[src/rtl/alu_issue_scheduler.sv]
// Round-robin issue scheduler: picks ready reservation-station entries into per-ALU issue slots.
// Define ISSUE_STATS_EN to build the issued/stall statistics counters; otherwise they read 0.
module alu_issue_scheduler #(
    parameter  int SIZE    = 8,
    parameter  int NUM_ALU = 2,
    localparam int IW      = $clog2(SIZE)
) (
    input  logic                  clk,
    input  logic                  rst,
    input  logic                  flush,
    input  logic [SIZE-1:0]       rs_ready,
    input  logic [SIZE-1:0]       done,
    input  logic [NUM_ALU-1:0]    alu_ready,
    output logic [NUM_ALU-1:0]    issue_valid,
    output logic [NUM_ALU*IW-1:0] issue_idx,
    output logic [SIZE-1:0]       inflight,
    output logic [31:0]           issued_count,
    output logic [31:0]           stall_count
);

    logic [NUM_ALU-1:0]    valid_q, valid_d;
    logic [NUM_ALU*IW-1:0] idx_q, idx_d;
    logic [SIZE-1:0]       inflight_q, inflight_d;
    logic [IW-1:0]         rr_ptr_q, rr_ptr_d;
    logic [SIZE-1:0]       cand, avail, picked;
    logic [NUM_ALU-1:0]    slot_free;
    logic [IW-1:0]         scan, sel;
    logic                  found;

    // An entry completing this cycle is never a candidate, even if still marked ready.
    assign cand = rs_ready & ~inflight_q & ~done;

    always_comb begin
        valid_d   = valid_q;
        idx_d     = idx_q;
        rr_ptr_d  = rr_ptr_q;
        avail     = cand;
        picked    = '0;
        slot_free = '0;
        scan      = '0;
        sel       = '0;
        found     = 1'b0;
        for (int k = 0; k < NUM_ALU; k++) begin
            slot_free[k] = !valid_q[k] || alu_ready[k];
            if (slot_free[k]) begin
                found = 1'b0;
                sel   = '0;
                for (int j = 0; j < SIZE; j++) begin
                    scan = rr_ptr_q + IW'(j);
                    if (!found && avail[scan]) begin
                        found = 1'b1;
                        sel   = scan;
                    end
                end
                valid_d[k] = found;
                if (found) begin
                    idx_d[k*IW +: IW] = sel;
                    avail[sel]        = 1'b0;
                    picked[sel]       = 1'b1;
                    rr_ptr_d          = sel + IW'(1);
                end
            end
        end
        inflight_d = (inflight_q & ~done) | picked;
        if (flush) begin
            valid_d    = '0;
            inflight_d = '0;
            rr_ptr_d   = '0;
        end
    end

    always_ff @(posedge clk or negedge rst) begin
        if (!rst) begin
            valid_q    <= '0;
            idx_q      <= '0;
            inflight_q <= '0;
            rr_ptr_q   <= '0;
        end else begin
            valid_q    <= valid_d;
            idx_q      <= idx_d;
            inflight_q <= inflight_d;
            rr_ptr_q   <= rr_ptr_d;
        end
    end

    assign issue_valid = valid_q;
    assign issue_idx   = idx_q;
    assign inflight    = inflight_q;

`ifdef ISSUE_STATS_EN
    logic [31:0] issued_q, issued_d, stall_q, stall_d, accepted;

    always_comb begin
        accepted = '0;
        for (int k = 0; k < NUM_ALU; k++) begin
            accepted = accepted + 32'(valid_q[k] & alu_ready[k]);
        end
        issued_d = issued_q + accepted;
        stall_d  = stall_q + 32'((|cand) && !(|slot_free));
        if (flush) begin
            issued_d = '0;
            stall_d  = '0;
        end
    end

    always_ff @(posedge clk or negedge rst) begin
        if (!rst) begin
            issued_q <= '0;
            stall_q  <= '0;
        end else begin
            issued_q <= issued_d;
            stall_q  <= stall_d;
        end
    end

    assign issued_count = issued_q;
    assign stall_count  = stall_q;
`else
    assign issued_count = '0;
    assign stall_count  = '0;
`endif

endmodule

[config.mk]
export PLATFORM = ihp-sg13g2
export DESIGN_NAME = alu_issue_scheduler
export DESIGN_NICKNAME = d
export VERILOG_FILES = /design/src/rtl/alu_issue_scheduler.sv
export SDC_FILE = /design/constraint.sdc
export NUM_CORES = 1
export LEC_CHECK = 0
export BUFFER_PORTS_ARGS = -buffer_cell sg13g2_buf_2
export CAP_MARGIN = 5
export CORE_ASPECT_RATIO = 1.75
export CORE_UTILIZATION = 50
export CTS_BUF_LIST = sg13g2_buf_2
export CTS_CLUSTER_SIZE = 6
export DETAILED_ROUTE_END_ITERATION = 16
export PLACE_DENSITY = 0.75
export SYNTH_ARGS = -nofsm -noshare
export SYNTH_HDL_FRONTEND = slang
export SYNTH_SLANG_ARGS = --single-unit
export TNS_END_PERCENT = 20
[constraint.sdc]
create_clock -name clk -period 6.8 [get_ports clk]
set_input_delay 1.36 -clock clk [delete_from_list [all_inputs] [get_ports clk]]
set_output_delay 1.36 -clock clk [all_outputs]
set_load 0.005 [all_outputs]
[ihp-sg13g2_excerpts/config.mk]
# Some lines of ihp-sg13g2/config.mk
# The design's config.mk overrides what is set with ?=.
export DONT_USE_CELLS += \
sg13g2_lgcp_1 \
sg13g2_sighold \
sg13g2_slgcp_1 \
sg13g2_dfrbp_2
export CORE_MARGIN ?= 17.5
export PLACE_DENSITY ?= 0.65
export MIN_ROUTING_LAYER    ?= Metal2
export MAX_ROUTING_LAYER    ?= Metal5
[ihp-sg13g2_excerpts/tech.lef]
# Some lines of ihp-sg13g2/lef/sg13g2_tech.lef
LAYER Metal1
  TYPE ROUTING ;
  DIRECTION HORIZONTAL ;
  PITCH 0.42 ;
  WIDTH 0.16 ;
END Metal1
LAYER Metal2
  TYPE ROUTING ;
  DIRECTION VERTICAL ;
  PITCH 0.48 ;
  WIDTH 0.20 ;
END Metal2
LAYER Metal3
  TYPE ROUTING ;
  DIRECTION HORIZONTAL ;
  PITCH 0.42 ;
  WIDTH 0.20 ;
END Metal3
LAYER Metal4
  TYPE ROUTING ;
  DIRECTION VERTICAL ;
  PITCH 0.48 ;
  WIDTH 0.20 ;
END Metal4
LAYER Metal5
  TYPE ROUTING ;
  DIRECTION HORIZONTAL ;
  PITCH 0.42 ;
  WIDTH 0.20 ;
END Metal5
# Some lines of ihp-sg13g2/lef/sg13g2_stdcell.lef
SITE CoreSite
  CLASS CORE ;
  SIZE 0.48 BY 3.78 ;
END CoreSite
[ihp-sg13g2_excerpts/setRC.tcl]
# Some lines of ihp-sg13g2/setRC.tcl
# kohm/um and pF/um, for estimates until the routed wires are extracted.
set_layer_rc -layer Metal2 -resistance 2.53519E-03 -capacitance 1.69121E-04
set_layer_rc -layer Metal3 -resistance 1.54329E-03 -capacitance 1.82832E-04
set_layer_rc -layer Metal4 -resistance 6.31424E-04 -capacitance 1.66454E-04
set_layer_rc -layer Metal5 -resistance 6.84051E-04 -capacitance 8.57431E-05
set_wire_rc -signal -resistance 2.07259E-03 -capacitance 1.73072E-04
set_wire_rc -clock -resistance 2.48603E-03 -capacitance 1.44812E-04
[ihp-sg13g2_excerpts/cells.lib]
/* Parts of the Liberty data used for synthesis and timing (excerpt, values as in the source). It
   holds, for a selection of cell families, the type with the most total area after synthesis (run
   1). It also covers part of the worst setup path after synthesis (run 1). Delay tables are given
   for some arcs of that path, cut to the rows and columns near its slews and loads. The other
   tables are samples, cut to their first index points. Everything else is left out. */
/* ihp-sg13g2/lib/sg13g2_stdcell_typ_1p20V_25C.lib */
library (sg13g2_stdcell_typ_1p20V_25C) {
  delay_model : table_lookup;
  capacitive_load_unit (1,pf);
  leakage_power_unit : "1pW";
  time_unit : "1ns";
  voltage_unit : "1V";
  nom_temperature : 25;
  nom_voltage : 1.2;
  operating_conditions (sg13g2_stdcell_typ_1p20V_25C) {
    process : 1;
    temperature : 25;
    voltage : 1.2;
  }
  power_lut_template (POWER_7x7ds1) {
    variable_1 : input_transition_time;
    variable_2 : total_output_net_capacitance;
  }
  lu_table_template (TIMING_DELAY_7x7ds1) {
    variable_1 : input_net_transition;
    variable_2 : total_output_net_capacitance;
  }
  power_lut_template (passive_POWER_7x1ds1) {
    variable_1 : input_transition_time;
  }
  cell (sg13g2_a21oi_1) {
    area : 9.072;
    pin (Y) {
      direction : "output";
      function : "!((A1*A2)+B1)";
      max_capacitance : 0.3;
      timing () {
        related_pin : "A1";
        timing_sense : negative_unate;
        timing_type : combinational;
        cell_fall (TIMING_DELAY_7x7ds1) {
          index_1 ("0.0186, 0.0966");
          index_2 ("0.001, 0.0234, 0.039");
          values ( \
            "0.0394872, 0.134277, 0.198303", \
            "0.0686326, 0.176287, 0.240891" \
          );
        }
      }
    }
    pin (A1) {
      direction : "input";
      capacitance : 0.00301392;
    }
    pin (A2) {
      direction : "input";
      capacitance : 0.00304949;
    }
    pin (B1) {
      direction : "input";
      capacitance : 0.00287829;
    }
  }
  cell (sg13g2_a22oi_1) {
    area : 10.8486;
    cell_leakage_power : 138.865;
    pin (Y) {
      direction : "output";
      function : "!((A1*A2)+(B1*B2))";
      max_capacitance : 0.3;
    }
    pin (A1) {
      direction : "input";
      capacitance : 0.00310361;
    }
    pin (A2) {
      direction : "input";
      capacitance : 0.00309569;
    }
    pin (B1) {
      direction : "input";
      capacitance : 0.00303787;
    }
    pin (B2) {
      direction : "input";
      capacitance : 0.00301539;
    }
  }
  cell (sg13g2_and2_1) {
    area : 9.072;
    pin (X) {
      direction : "output";
      function : "(A*B)";
      max_capacitance : 0.3;
      timing () {
        related_pin : "B";
        timing_sense : positive_unate;
        timing_type : combinational;
        cell_fall (TIMING_DELAY_7x7ds1) {
          index_1 ("0.0186, 0.0966");
          index_2 ("0.001, 0.0234");
          values ( \
            "0.0614448, 0.117965", \
            "0.0973659, 0.155017" \
          );
        }
      }
    }
    pin (A) {
      direction : "input";
      capacitance : 0.00254256;
    }
    pin (B) {
      direction : "input";
      capacitance : 0.00253612;
    }
  }
  cell (sg13g2_buf_1) {
    area : 7.2576;
    cell_leakage_power : 110.317;
    pin (X) {
      direction : "output";
      function : "A";
      max_capacitance : 0.3;
      internal_power () {
        related_pin : "A";
        rise_power (POWER_7x7ds1) {
          index_1 ("0.0186, 0.0966");
          index_2 ("0.001, 0.0234");
          values ( \
            "0.00571442, 0.00612442", \
            "0.00544305, 0.00577911" \
          );
        }
      }
    }
    pin (A) {
      direction : "input";
      capacitance : 0.00226339;
    }
  }
  cell (sg13g2_buf_8) {
    area : 23.5872;
    pin (X) {
      direction : "output";
      function : "A";
      max_capacitance : 2.4;
      timing () {
        related_pin : "A";
        timing_sense : positive_unate;
        timing_type : combinational;
        cell_rise (TIMING_DELAY_7x7ds1) {
          index_1 ("0.0186, 0.0966, 0.174");
          index_2 ("0.001, 0.1872");
          values ( \
            "0.0558704, 0.128711", \
            "0.0936785, 0.167695", \
            "0.118276, 0.194256" \
          );
        }
      }
    }
    pin (A) {
      direction : "input";
      capacitance : 0.00856578;
    }
  }
  cell (sg13g2_dfrbpq_1) {
    area : 48.9888;
    cell_leakage_power : 510.516;
    pin (Q) {
      direction : "output";
      function : "IQ";
      max_capacitance : 0.3;
    }
    pin (CLK) {
      direction : "input";
      capacitance : 0.00276968;
      internal_power () {
        rise_power (passive_POWER_7x1ds1) {
          index_1 ("0.0186, 0.0966");
          values ( \
            "0.0110468, 0.0106605" \
          );
        }
      }
    }
    pin (D) {
      direction : "input";
      capacitance : 0.00141962;
    }
    pin (RESET_B) {
      direction : "input";
      capacitance : 0.00508666;
    }
    ff (IQ,IQN) {
      clear : "RESET_B'";
      clocked_on : "CLK";
      next_state : "D";
    }
  }
  cell (sg13g2_mux2_1) {
    area : 18.144;
    pin (X) {
      direction : "output";
      function : "(!S*A0)+(S*A1)";
      max_capacitance : 0.3;
      timing () {
        related_pin : "A1";
        timing_sense : positive_unate;
        timing_type : combinational;
        cell_fall (TIMING_DELAY_7x7ds1) {
          index_1 ("0.0186, 0.0966, 0.174");
          index_2 ("0.001, 0.0234");
          values ( \
            "0.0969935, 0.171768", \
            "0.128675, 0.204437", \
            "0.152699, 0.230586" \
          );
        }
      }
    }
    pin (A0) {
      direction : "input";
      capacitance : 0.00278055;
    }
    pin (A1) {
      direction : "input";
      capacitance : 0.00288461;
    }
    pin (S) {
      direction : "input";
      capacitance : 0.00505031;
    }
  }
  cell (sg13g2_mux4_1) {
    area : 38.1024;
    cell_leakage_power : 464.975;
    pin (X) {
      direction : "output";
      function : "(A0*(!S0*!S1))+(A1*(S0*!S1))+(A2*(!S0*S1))+(A3*(S0*S1))";
      max_capacitance : 0.3;
    }
    pin (A0) {
      direction : "input";
      capacitance : 0.0027824;
    }
    pin (A1) {
      direction : "input";
      capacitance : 0.00275974;
    }
    pin (A2) {
      direction : "input";
      capacitance : 0.00278105;
    }
    pin (A3) {
      direction : "input";
      capacitance : 0.00284281;
    }
    pin (S0) {
      direction : "input";
      capacitance : 0.00824878;
    }
    pin (S1) {
      direction : "input";
      capacitance : 0.00501805;
    }
  }
  cell (sg13g2_nand4_1) {
    area : 10.8864;
    pin (Y) {
      direction : "output";
      function : "!(A*B*C*D)";
      max_capacitance : 0.3;
      timing () {
        related_pin : "B";
        timing_sense : negative_unate;
        timing_type : combinational;
        cell_fall (TIMING_DELAY_7x7ds1) {
          index_1 ("0.0186, 0.0966");
          index_2 ("0.001, 0.0234, 0.039");
          values ( \
            "0.0712232, 0.249198, 0.371532", \
            "0.0971045, 0.281225, 0.404159" \
          );
        }
      }
    }
    pin (A) {
      direction : "input";
      capacitance : 0.00287103;
    }
    pin (B) {
      direction : "input";
      capacitance : 0.00301034;
    }
    pin (C) {
      direction : "input";
      capacitance : 0.00302907;
    }
    pin (D) {
      direction : "input";
      capacitance : 0.00299934;
    }
  }
  cell (sg13g2_o21ai_1) {
    area : 9.072;
    cell_leakage_power : 126.64;
    pin (Y) {
      direction : "output";
      function : "!((A1+A2)*B1)";
      max_capacitance : 0.3;
    }
    pin (A1) {
      direction : "input";
      capacitance : 0.00337155;
    }
    pin (A2) {
      direction : "input";
      capacitance : 0.0033406;
    }
    pin (B1) {
      direction : "input";
      capacitance : 0.00320963;
    }
  }
}
# Yosys cells after proc, flatten, opt, wreduce, memory -nomap -nowiden
# Cells that the tools add are included.
# classes
reduce_logical,38
n_addsub,9
n_mux,101
bitwise_logic,9
magnitude_cmp,12
# op_table
operator,count
3-bit 2-to-1 mux,23
8-bit 2-to-1 mux,7
1-bit 2-to-1 mux,52
1-bit binary-select mux with 3-bit select,16
3-bit by 4-bit < comparator with 1-bit output (second input constant),10
8-bit bitwise AND,4
8-bit NOT,3
1-bit logical AND,16
1-bit zero test,16
8-bit bitwise OR,2
3-bit adder (second input constant),4
3-bit by 1-bit adder with 3-bit output (second input constant),3
3-bit by 2-bit adder with 3-bit output (second input constant),2
1-bit demux with 3-bit select,2
3-bit by 1-bit greater-or-equal comparator with 1-bit output (second input constant),2
2-bit AND reduction,2
2-bit nonzero test,2
1-bit logical OR,2
2-bit 2-to-1 mux,1
# word_totals
out_inout_bits,80
wordCells,175
ff_bits,19
input_bits,21

# Depth between registers and ports, before layout
# Gate-level depths: netlist (run 1).
# logic_depth
word_depth,84
depth_mapped,26
mapped_depth_nobuf,17

# Worst setup path after synthesis (run 1)
# Ideal clock, no wire load.
# synth_timing
kind,input to register
from,in rs_ready[5]
to,reg inflight_q[5] (netlist: inflight[5])
arrival_ps,4132
path_stages,23
setup_time_ps,117
slack_ps,2551
t_required_ps,6683
path_buffers,6
cell_sequence,nor2b_1 -> buf_4 -> and2_1 -> buf_2 -> a22oi_1 -> nand4_1 -> nor4_2 -> a221oi_1 -> a22oi_1 -> buf_4 -> and3_2 -> buf_4 -> a21oi_1 -> mux2_2 -> mux4_1 -> a221oi_1 -> a21o_1 -> buf_8 -> a22oi_1 -> mux2_1 -> buf_4 -> nor3_1 -> nand2b_1
# synth_between
elab_chain_cells,83
word_cells_on_any_way,133
cone_classes,order compare (4); mux (93); bitwise (6); reduce/logical (30)
# synth_rtl
item,line,source
"start, declared",11,"input logic [SIZE-1:0] rs_ready,"
8-bit bitwise AND (*) (2 in series),31,assign cand = rs_ready & ~inflight_q & ~done;
1-bit binary-select mux with 3-bit select,50,if (!found && avail[scan]) begin
1-bit 2-to-1 mux (implied by the code),50,
1-bit 2-to-1 mux,50,
1-bit 2-to-1 mux,45,if (slot_free[k]) begin
1-bit zero test,50,
1-bit logical AND,50,
1-bit 2-to-1 mux,50,
[... 67 more ...],-,
1-bit 2-to-1 mux (implied by the code),59,picked[sel] = 1'b1;
1-bit demux with 3-bit select,59,
8-bit bitwise OR (no line),-,
8-bit 2-to-1 mux,56,if (found) begin
8-bit 2-to-1 mux (*),45,
8-bit bitwise OR (*),64,inflight_d = (inflight_q & ~done) | picked;
8-bit 2-to-1 mux (*),65,if (flush) begin
named net inflight_d[5],23,"logic [SIZE-1:0] inflight_q, inflight_d;"
"end signal, assigned",81,inflight_q <= inflight_d;
"end, declared",23,
# Mark *: on every way through the listed nets, which the timed path passes. The rest lies on a longest branch. The select of a mux whose other input is x is not followed.
# A chain may end at the register's enable or synchronous reset.

# Worst setup path in the final report (run 1)
# layout_timing
from,in rs_ready[3]
to,reg inflight_q[5] (netlist: inflight[5])
# Same word-level chain as after synthesis.

# Use of the excerpt's cells after synthesis (run 1)
# synth_cells_by_type
cell,count,total_area_um2
dfrbpq_1,19,930.8
buf_1,87,631.4
o21ai_1,59,535.2
a22oi_1,44,477.3
mux4_1,12,457.2
a21oi_1,42,381.0
mux2_1,13,235.9
and2_1,19,172.4
nand4_1,9,98.0
buf_8,4,94.3
other types (30),335,3358.5
total,643,7372.1

# Cell delays on the worst setup path before layout (run 1)
# Ideal clock, no wire load.
# synth_launch
kind,input to register
port_arrival_ns,1.3600
# synth_path_arcs
cell,pins,edges,input_transition_ns,fanout,load_cap_pF,arc_delay_ns,t_out_ns
nor2b_1,B_N to Y,fall to fall,0.0000,1,0.0036,0.0571,1.4171
buf_4,A to X,fall to fall,0.0258,8,0.0228,0.0810,1.4981
and2_1,B to X,fall to fall,0.0324,1,0.0026,0.0718,1.5699
buf_2,A to X,fall to fall,0.0204,9,0.0259,0.0953,1.6652
a22oi_1,B2 to Y,fall to rise,0.0518,2,0.0056,0.0888,1.7540
nand4_1,B to Y,rise to fall,0.0889,4,0.0167,0.2235,1.9775
nor4_2,C to Y,fall to rise,0.2171,4,0.0131,0.2148,2.1923
a221oi_1,B2 to Y,rise to fall,0.1876,1,0.0030,0.1136,2.3059
a22oi_1,A2 to Y,fall to rise,0.0768,1,0.0039,0.1008,2.4068
buf_4,A to X,rise to rise,0.0770,7,0.0190,0.1170,2.5237
and3_2,C to X,rise to rise,0.0384,3,0.0125,0.1550,2.6787
buf_4,A to X,rise to rise,0.0523,10,0.0327,0.1149,2.7936
a21oi_1,A1 to Y,rise to fall,0.0503,1,0.0028,0.0595,2.8531
mux2_2,A1 to X,fall to fall,0.0471,4,0.0111,0.1487,3.0019
mux4_1,A2 to X,fall to fall,0.0490,6,0.0163,0.2378,3.2396
a221oi_1,C1 to Y,fall to rise,0.0814,4,0.0119,0.1662,3.4058
a21o_1,A2 to X,rise to rise,0.2167,1,0.0087,0.1772,3.5831
buf_8,A to X,rise to rise,0.0533,6,0.0215,0.0807,3.6638
a22oi_1,A1 to Y,rise to fall,0.0258,2,0.0082,0.0785,3.7423
mux2_1,A1 to X,fall to fall,0.0864,1,0.0036,0.1331,3.8754
buf_4,A to X,fall to fall,0.0382,9,0.0263,0.0894,3.9648
nor3_1,B to Y,fall to rise,0.0353,1,0.0023,0.0881,4.0529
nand2b_1,A_N to Y,rise to rise,0.0780,1,0.0014,0.0787,4.1316
# synth_path_end
arrival_ns,4.1316
t_required_ns,6.6829
slack_ns,2.5513

==> results of run 1 <==
[worst min-delay path: stages (launching register included)]
cell and delay (ps):
dfrbpq_1 190, nand2_1 40, o21ai_1 40
[sequential cells by signal, indices dropped and copies added (netlist names)]
name	flops
inflight	8
issue_idx	6
rr_ptr_q	3
issue_valid	2
[through the flow]
| step | util | std cells | hold slack [ps] | setup WS [ps] | cell area, um^2 |
|---|---|---|---|---|---|
| 2_1_floorplan | - | 706 | 270 | 2550 | 7830 |
| 3_3_place_gp | 0.508 | 664 | 290 | 1560 | 7350 |
| 3_5_place_dp | 0.508 | 664 | 279 | 1450 | 7350 |
| 4_1_cts | 0.511 | 670 | 294 | 1630 | 7400 |
| 5_1_grt | 0.511 | 670 | 306 | 1250 | 7400 |
| 6_report | 0.511 | 670 | 295 | 1520 | 7400 |
[cell usage in the layout, fill, tap and decap left out, drive strengths merged, types with 5 or more instances in the layout]
| master | netlist | layout |
|---|---|---|
| a21o | 22 | 22 |
| a21oi | 46 | 46 |
| a221oi | 22 | 22 |
| a22oi | 44 | 44 |
| and2 | 19 | 19 |
| and3 | 8 | 8 |
| and4 | 7 | 7 |
| buf | 118 | 81 |
| dfrbpq | 19 | 19 |
| inv | 19 | 20 |
| mux2 | 14 | 14 |
| mux4 | 12 | 12 |
| nand2 | 37 | 37 |
| nand2b | 24 | 24 |
| nand3 | 23 | 23 |
| nand3b | 5 | 5 |
| nand4 | 9 | 9 |
| nor2 | 62 | 62 |
| nor2b | 26 | 26 |
| nor3 | 22 | 22 |
| nor4 | 8 | 8 |
| o21ai | 59 | 59 |
| or2 | 9 | 9 |
| or3 | 5 | 5 |
| tielo | 1 | 64 |
[cell families (layout without fill, tap and decap cells)]
| kind of cell | after synthesis | after routing | synth area share |
|---|---|---|---|
| buf+inv | 137 | 101 | 0.163 |
| mux | 26 | 26 | 0.0967 |
| other cells | 1 | 64 | 0.000984 |
| xor+xnor | 3 | 3 | 0.00591 |
| simple gates | 264 | 264 | 0.329 |
| compound gates | 193 | 193 | 0.278 |
| flops | 19 | 19 | 0.126 |
[metal layers]
layer   global-route usage  vias to the layer above  wire length, um
Metal4              0.0506                       13             4520
Metal3               0.145                      528             7850
Metal2               0.298                     2368             9490
Metal5                   0                        -               44
Metal1                   -                     2267                -
[final cells by class]
class	instances	area (um^2)
tie cells	64	464
fillers	910	7080
clock inverters	1	5.44
flip-flops and latches	19	931
clock buffers	5	45.4
multi-input cells	486	5230
repair buffers	76	617
inverters	19	105
[worst min-delay path by stage]
stage	startpoint	to	slack (ps)
6_report	issue_idx[1]	issue_idx[1]	290
4_1_cts	issue_idx[1]	issue_idx[1]	290
2_1_floorplan	issue_idx[1]	issue_idx[1]	270
5_1_grt	issue_idx[1]	issue_idx[1]	310
3_3_place_gp	issue_idx[1]	issue_idx[1]	290
3_5_place_dp	issue_idx[1]	issue_idx[1]	280
==> impl_metrics.env, run 1 <==
export IMPL_h_tree_depth=2
export IMPL_via_per_inst=7.73
export IMPL_worst_pin_slew_ps=489
export IMPL_setup_violations=0
export IMPL_clock_latency_ps=190
export IMPL_globalplace_congestion=0.690
export IMPL_core_area_um2=14500
export IMPL_hpwl_um=18700
export IMPL_finalClockSkew_ps=7.13
export IMPL_drc=0
export IMPL_yosysTopAreaCell="dfrbpq_1"
export IMPL_synth_top_area_frac=0.126
export IMPL_cts_resized=0
export IMPL_taps=0
export IMPL_rrSetupSlack_ps=2440
export IMPL_wl_per_cell_um=32.7
export IMPL_track_usage=0.118
export IMPL_fin_nets=692
export IMPL_drt_initial_drc_count=667
export IMPL_die_y_um=196
export IMPL_cts_root_buffer_cell="buf_2"
export IMPL_yosysMostFrequentCell="buf_1"
export IMPL_end_kind="flip-flop"
export IMPL_grt_ovfl_total=0
export IMPL_grt_first_pass_wirelength_um=32600
export IMPL_grt_antenna_before_repair=0
export IMPL_outcome="finished clean"
export IMPL_path_clk_slew_ps=60
export IMPL_path_depth=20
export IMPL_path_cells="buf_2 -> nor2b_1 -> a21oi_1 -> a21o_1 -> a221oi_1 -> nor4_1 -> o21ai_1 -> a22oi_1 -> nand3_1 -> buf_1 -> a21oi_1 -> mux2_1 -> mux4_1 -> a221oi_1 -> a21o_1 -> a22oi_1 -> mux2_1 -> buf_1 -> nor3_1 -> nand2b_1"
export IMPL_cp_max_fo=8
export IMPL_dieArea_um2=24800
export IMPL_synth_area_per_cell_um2=11.5
export IMPL_cp_start_kind="input port"
export IMPL_clkSinkCount=19
export IMPL_critPathTopFamily="compound AO/OA/AOI/OAI gates"
export IMPL_grt_max_degree=9
export IMPL_die_x_um=127
export IMPL_yosysUniqueCellTypes=40
export IMPL_ant_nets=0
export IMPL_hold_violations=0
export IMPL_cp_slowest_stage_delay_ps=410
export IMPL_cp_required_ps=6880
export IMPL_area_delta_synth_final_pct=0.369
export IMPL_syn_inst=643
export IMPL_syn_area_um2=7370
export IMPL_drv_slew=0
export IMPL_portBuffers=36
export IMPL_antenna_cells=0
export IMPL_cts_tree="built"
export IMPL_synthTopCellsByCount="buf_1 (87), o21ai_1 (59), nor2_1 (57)"
export IMPL_crit_slowest_cell="a221oi_1"
export IMPL_finalWirelength_um=21900
export IMPL_cts_setup_buffers=0
export IMPL_critical_path_class="in -> reg"
export IMPL_whs_path_depth=2
export IMPL_min_period_ps=5280
export IMPL_cts_hold_buffers_added=0
export IMPL_critical_path_startpoint="rs_ready[3]"
export IMPL_drive_above_1_share=0.0940
export IMPL_finalCritPeriodShare=0.777
export IMPL_max_freq_mhz=189
export IMPL_finalSetupTns_ps=0
export IMPL_relSlewSlack=0.805
export IMPL_dr_pass1_iters=5
export IMPL_r2r_start="rr_ptr_q[1]"
export IMPL_clockBufferDepth=2
export IMPL_arrival_ps=5360
export IMPL_ys_ff_latch=19
export IMPL_crit_path_end="inflight[5]"
export IMPL_num_io_pins=101
export IMPL_rsz0062_at_grt="no"
export IMPL_cts_buffers=5
export IMPL_rr_worst_depth=20
export IMPL_via_count=5176
export IMPL_critPathBufInv=3
export IMPL_grt_pass1_vias=4750
export IMPL_synthFlopType="dfrbpq_1"
export IMPL_drv_cap=0
export IMPL_min_path_type="reg -> reg"
export IMPL_netlist_top_cells_area="dfrbpq_1 (13%), buf_1 (8.6%), o21ai_1 (7.3%)"
export IMPL_ys_warn_count=1
export IMPL_drv_fanout=0
export IMPL_ys_seq_area_frac=0.126
export IMPL_num_rows=42
export IMPL_worstReg2RegEnd="inflight[5]"
export IMPL_start_util=0.509
Power of run 1 is not shown: default switching activity piles up to over one toggle a cycle in this logic, so the estimate is an artifact.
==> inputs of run 2 (changes only) <==
- PLACE_DENSITY: 0.75 -> 0.77
- clock period: 6.8 -> 4.8 ns (I/O delays scaled with it)
==> run 2 against run 1 <==
  * Via count increased by 1.6%
  * Design area rose by 2.0%
  * Wire length rose by 2.6%
  * Sequential share of layout area decreased by 0.25 points
  * Clock-buffer cell count unchanged
  * First-iteration DRC count decreased by 0.75%
  * Die area unchanged
  * Critical endpoint is now inflight[4]
  * Non-clock buffer count rose by 20
  * Register-to-register slack worse by 1900 ps
==> impl_metrics.env, run 2 (synthesis results as in run 1) <==
export IMPL_cp_start_kind="input port"
export IMPL_rrSetupSlack_ps=590
export IMPL_grt_first_pass_wirelength_um=33200
export IMPL_worst_pin_slew_ps=503
export IMPL_layout_commonest_cell="tielo"
export IMPL_worstReg2RegEnd="inflight[4]"
export IMPL_crit_top_cell="a22oi_1"
export IMPL_hpwl_um=19100
export IMPL_portBuffers=36
export IMPL_crit_slowest_cell="nor2b_1"
export IMPL_cp_required_ps=4870
export IMPL_critical_path_class="in -> reg"
export IMPL_dr_pass1_iters=5
export IMPL_die_y_um=196
export IMPL_use_metal2=0.318
export IMPL_finalCritPeriodShare=0.934
export IMPL_grtUsagemetal3=0.136
export IMPL_finalWirelength_um=22500
export IMPL_end_kind="flip-flop"
export IMPL_start_util=0.509
export IMPL_min_period_ps=4480
export IMPL_cp_max_fo=8
export IMPL_cts_resized=0
export IMPL_ant_nets=0
export IMPL_arrival_ps=4550
export IMPL_clkSinkCount=19
export IMPL_track_usage=0.121
export IMPL_drv_slew=0
export IMPL_min_to="issue_idx[1]"
export IMPL_die_x_um=127
export IMPL_finalSetupTns_ps=0
export IMPL_cts_root_buffer_cell="buf_2"
export IMPL_relSlewSlack=0.800
export IMPL_cts_tree="built"
export IMPL_use_metal4=0.0569
export IMPL_fin_nets=712
export IMPL_drt_initial_drc_count=662
export IMPL_finalClockSkew_ps=3.93
export IMPL_rsz0062_at_grt="no"
export IMPL_antenna_cells=0
export IMPL_critPathBufInv=4
export IMPL_cp_slowest_stage_delay_ps=300
export IMPL_globalplace_congestion=0.657
export IMPL_timing_hold_ws_ps=307
export IMPL_via_count=5257
export IMPL_drive_above_1_share=0.0942
export IMPL_setup_ws_ps=318
export IMPL_core_area_um2=14500
export IMPL_clockBufferDepth=2
export IMPL_grt_ovfl_total=0
export IMPL_cts_buffers=5
export IMPL_taps=0
export IMPL_via_per_inst=7.62
export IMPL_h_tree_depth=2
export IMPL_path_cells="buf_2 -> nor2b_1 -> a22oi_1 -> a22oi_1 -> nand2_1 -> nor4_2 -> a221oi_1 -> a22oi_1 -> buf_1 -> nand3_1 -> buf_1 -> o21ai_1 -> and2_1 -> mux4_1 -> nand2_1 -> nor2_1 -> a22oi_1 -> mux2_1 -> buf_1 -> nand3_1 -> a21oi_1"
export IMPL_hold_violations=0
export IMPL_drc=0
export IMPL_drv_cap=0
export IMPL_grt_antenna_before_repair=0
export IMPL_area_delta_synth_final_pct=2.39
export IMPL_critical_path_startpoint="rs_ready[3]"
export IMPL_largest_reg_flops=8
export IMPL_num_io_pins=101
export IMPL_max_freq_mhz=223
export IMPL_drv_fanout=0
export IMPL_setup_violations=0
export IMPL_pre_cts_ws_ps=127
export IMPL_grt_pass1_vias=4732
export IMPL_whs_path_depth=2
export IMPL_r2r_start="rr_ptr_q[0]"
export IMPL_clock_latency_ps=190
export IMPL_worstHoldStart="issue_idx[1]"
export IMPL_grt_max_degree=9
export IMPL_critPathTopFamily="simple AND/OR/NAND/NOR gates"
export IMPL_finalNonFillerCells=690
export IMPL_rr_worst_depth=22
export IMPL_num_rows=42
export IMPL_dieArea_um2=24800
export IMPL_wl_per_cell_um=32.6
export IMPL_outcome="finished clean"
export IMPL_path_clk_slew_ps=60
export IMPL_dp_cells=679
export IMPL_min_path_type="reg -> reg"
export IMPL_grt_busiest_layer="Metal2"
export IMPL_final_cell_mix="tielo (64), o21ai_1 (59), buf_1 (58)"
run 2: changes by cell type in the layout (fill, tap and decap cells not counted), sizes merged:
cell  change
buf      +20
run 2: metal layers:
layer	part of all wire	wire length, um	vias to the layer above
Metal5	0.0028	63	-
Metal3	0.34	7720	517
Metal4	0.21	4780	18
Metal2	0.44	9920	2413
Metal1	-	-	2309
run 2: cell type report:
class                      count  area [um^2]
fill                         908         6930
sequential                    19          931
inverter                      19          105
tie                           64          464
multi-input combinational    486         5230
clock inverter                 1         5.44
timing repair buffer          96          766
clock buffer                   5         45.4
run 2: worst reg2reg max path, delay by kind of cell (launching register included):
family                 cells  stage delay [ps]
AOI/OAI and AO/OA          6              900
buffers and inverters      5              850
DFF                        1              290
muxes                      2              480
and+or+nand+nor            9             1580
run 2: repair_timing:
action	in CTS	in global routing
hold buffers	0	0
endpoints found under the setup margin	0	14
setup buffers	0	5
run 2: how the worst max path moves through the flow:
stage / depth (start not counted) / slack [ps] / end
2_1_floorplan: 23 / 950 / inflight[5]
3_5_place_dp: 20 / 130 / inflight[4]
4_1_cts: 19 / 320 / inflight[5]
5_1_grt: 20 / 10 / inflight[5]
3_3_place_gp: 20 / 200 / rr_ptr_q[0]
6_report: 21 / 320 / inflight[4]
run 2: through the flow:
stage,util,area (um^2)
6_report,0.521,7550
5_1_grt,0.521,7550
4_1_cts,0.519,7510
3_5_place_dp,0.515,7460
3_3_place_gp,0.515,7460
2_1_floorplan,-,7830
Power of run 2 is left out for the same reason.
==> inputs of run 3 (changes only) <==
- BUFFER_PORTS_ARGS: -buffer_cell sg13g2_buf_2 -> -buffer_cell sg13g2_buf_4
==> run 3 against run 2 <==
  * Die area unchanged
  * Clock-buffer cell count did not move
  * Wire length about the same
  * Fmax decreased by 2.1%
  * Clock skew increased by 0.94 ps
  * Via count decreased by 0.78%
  * Global-route usage down 0.14 points
==> impl_metrics.env, run 3 (synthesis results as in run 1) <==
export IMPL_outcome="finished clean"
export IMPL_via_count=5216
export IMPL_worstHoldStart="issue_idx[3]"
export IMPL_antenna_cells=0
export IMPL_setup_violations=0
export IMPL_num_io_pins=101
export IMPL_drive_above_1_share=0.0930
export IMPL_finalCritPeriodShare=0.953
export IMPL_worst_pin_slew_ps=408
export IMPL_max_freq_mhz=218
export IMPL_min_path_type="reg -> reg"
export IMPL_arrival_ps=4650
export IMPL_drt_initial_drc_count=708
export IMPL_drv_cap=0
export IMPL_dp_cells=677
export IMPL_rsz0062_at_grt="no"
export IMPL_cp_start_kind="input port"
export IMPL_finalClockSkew_ps=4.87
export IMPL_wl_metal2_um=9590
export IMPL_fin_nets=710
export IMPL_critical_path_class="in -> reg"
export IMPL_hpwl_um=19100
export IMPL_clkSinkCount=19
export IMPL_dr_wl_metal3_um=7750
export IMPL_critPathTopFamily="compound AO/OA/AOI/OAI gates"
export IMPL_dr_wl_metal4_um=5100
export IMPL_cp_slowest_stage_delay_ps=310
export IMPL_clock_latency_ps=190
export IMPL_cts_hold_buffers_added=0
export IMPL_grt_max_degree=9
export IMPL_via_per_inst=7.58
export IMPL_path_clk_slew_ps=60
export IMPL_r2r_start="rr_ptr_q[1]"
export IMPL_cp_max_fo=8
export IMPL_finalWirelength_um=22500
export IMPL_final_cell_mix="tielo (64), o21ai_1 (59), nor2_1 (57), buf_1 (57), a22oi_1 (44)"
export IMPL_globalplace_congestion=0.669
export IMPL_core_area_um2=14500
export IMPL_ant_nets=0
export IMPL_drv_slew=0
export IMPL_die_x_um=127
export IMPL_hold_violations=0
export IMPL_cts_resized=0
export IMPL_area_delta_synth_final_pct=4.82
export IMPL_critical_path_startpoint="rs_ready[5]"
export IMPL_wl_per_cell_um=32.7
export IMPL_cts_buffers=5
export IMPL_min_period_ps=4580
export IMPL_start_util=0.509
export IMPL_portBuffers=36
export IMPL_drv_fanout=0
export IMPL_die_y_um=196
export IMPL_clockBufferDepth=2
export IMPL_num_rows=42
export IMPL_cts_tree="built"
export IMPL_dieArea_um2=24800
export IMPL_finalNonFillerCells=688
export IMPL_end_kind="flip-flop"
export IMPL_cts_setup_buffers=0
export IMPL_grt_first_pass_wirelength_um=33000
export IMPL_grt_ovfl_total=0
export IMPL_crit_slowest_cell="a22oi_1"
export IMPL_layout_commonest_cell="tielo"
export IMPL_critPathBufInv=3
export IMPL_seq_area_um2=931
export IMPL_grt_pass1_vias=4758
export IMPL_fillers=896
export IMPL_dr_pass1_iters=6
export IMPL_multiInputGateArea_um2=5230
export IMPL_path_cells="buf_4 -> nor2b_1 -> nand2_1 -> a21o_1 -> a221oi_1 -> nor4_1 -> o21ai_1 -> a22oi_1 -> and3_2 -> buf_1 -> a21o_2 -> mux2_1 -> mux4_1 -> nand2_1 -> nor2_1 -> a22oi_1 -> mux2_1 -> buf_1 -> nand3_1 -> a21oi_1"
export IMPL_dpl_instance_area_um2=7640
export IMPL_track_usage=0.120
export IMPL_final_area_um2=7730
export IMPL_grt_antenna_before_repair=0
export IMPL_h_tree_depth=2
export IMPL_cp_required_ps=4870
export IMPL_cts_root_buffer_cell="buf_2"
export IMPL_largest_reg_flops=8
export IMPL_drc=0
export IMPL_taps=0
export IMPL_relSlewSlack=0.837
[run 3: cell count changes in the layout (fill, tap and decap cells not counted), sizes merged]
cell,change
buf,-2
[run 3: tightest hold or removal path, cell delays in order (launching register included)]
cell and delay, ps:
dfrbpq_1 190, nand2b_1 40, o21ai_1 50
[run 3: stage by stage]
stage | hold slack, ps | utilization | worst slack [ps] | setup TNS [ps]
6_report | 311 | 0.534 | 223 | 0
5_1_grt | 332 | 0.534 | 89.8 | 0
4_1_cts | 314 | 0.531 | 156 | 0
3_5_place_dp | 290 | 0.528 | -22.9 | -22.9
3_3_place_gp | 284 | 0.528 | 102 | 0
2_1_floorplan | 270 | - | 951 | 0
[run 3: cell type report]
| class | count | area share |
|---|---|---|
| sequential | 19 | 0.120 |
| tie | 64 | 0.0601 |
| multi-input combinational | 486 | 0.677 |
| timing repair buffer | 94 | 0.122 |
| clock buffer | 5 | 0.00587 |
| inverter | 19 | 0.0136 |
| clock inverter | 1 | 0.000704 |
[run 3: final timing paths]
check	slack, ps	to	depth (start not counted)
min reg2reg	310	issue_idx[3]	2
max reg2reg	510	rr_ptr_q[1]	21
max	220	inflight[4]	20
min	310	issue_idx[3]	2
max in group asynchronous	3540	issue_idx[3]	2
min in group asynchronous	970	issue_idx[2]	1
[run 3: per-layer routing]
metal   up-vias  part of all wire  global-route usage
Metal1     2301                 -                   -
Metal2     2361              0.43               0.313
Metal3      530              0.34               0.136
Metal4       24              0.23              0.0547
Metal5        -            0.0018                   0
Power of run 3 is left out for the same reason.
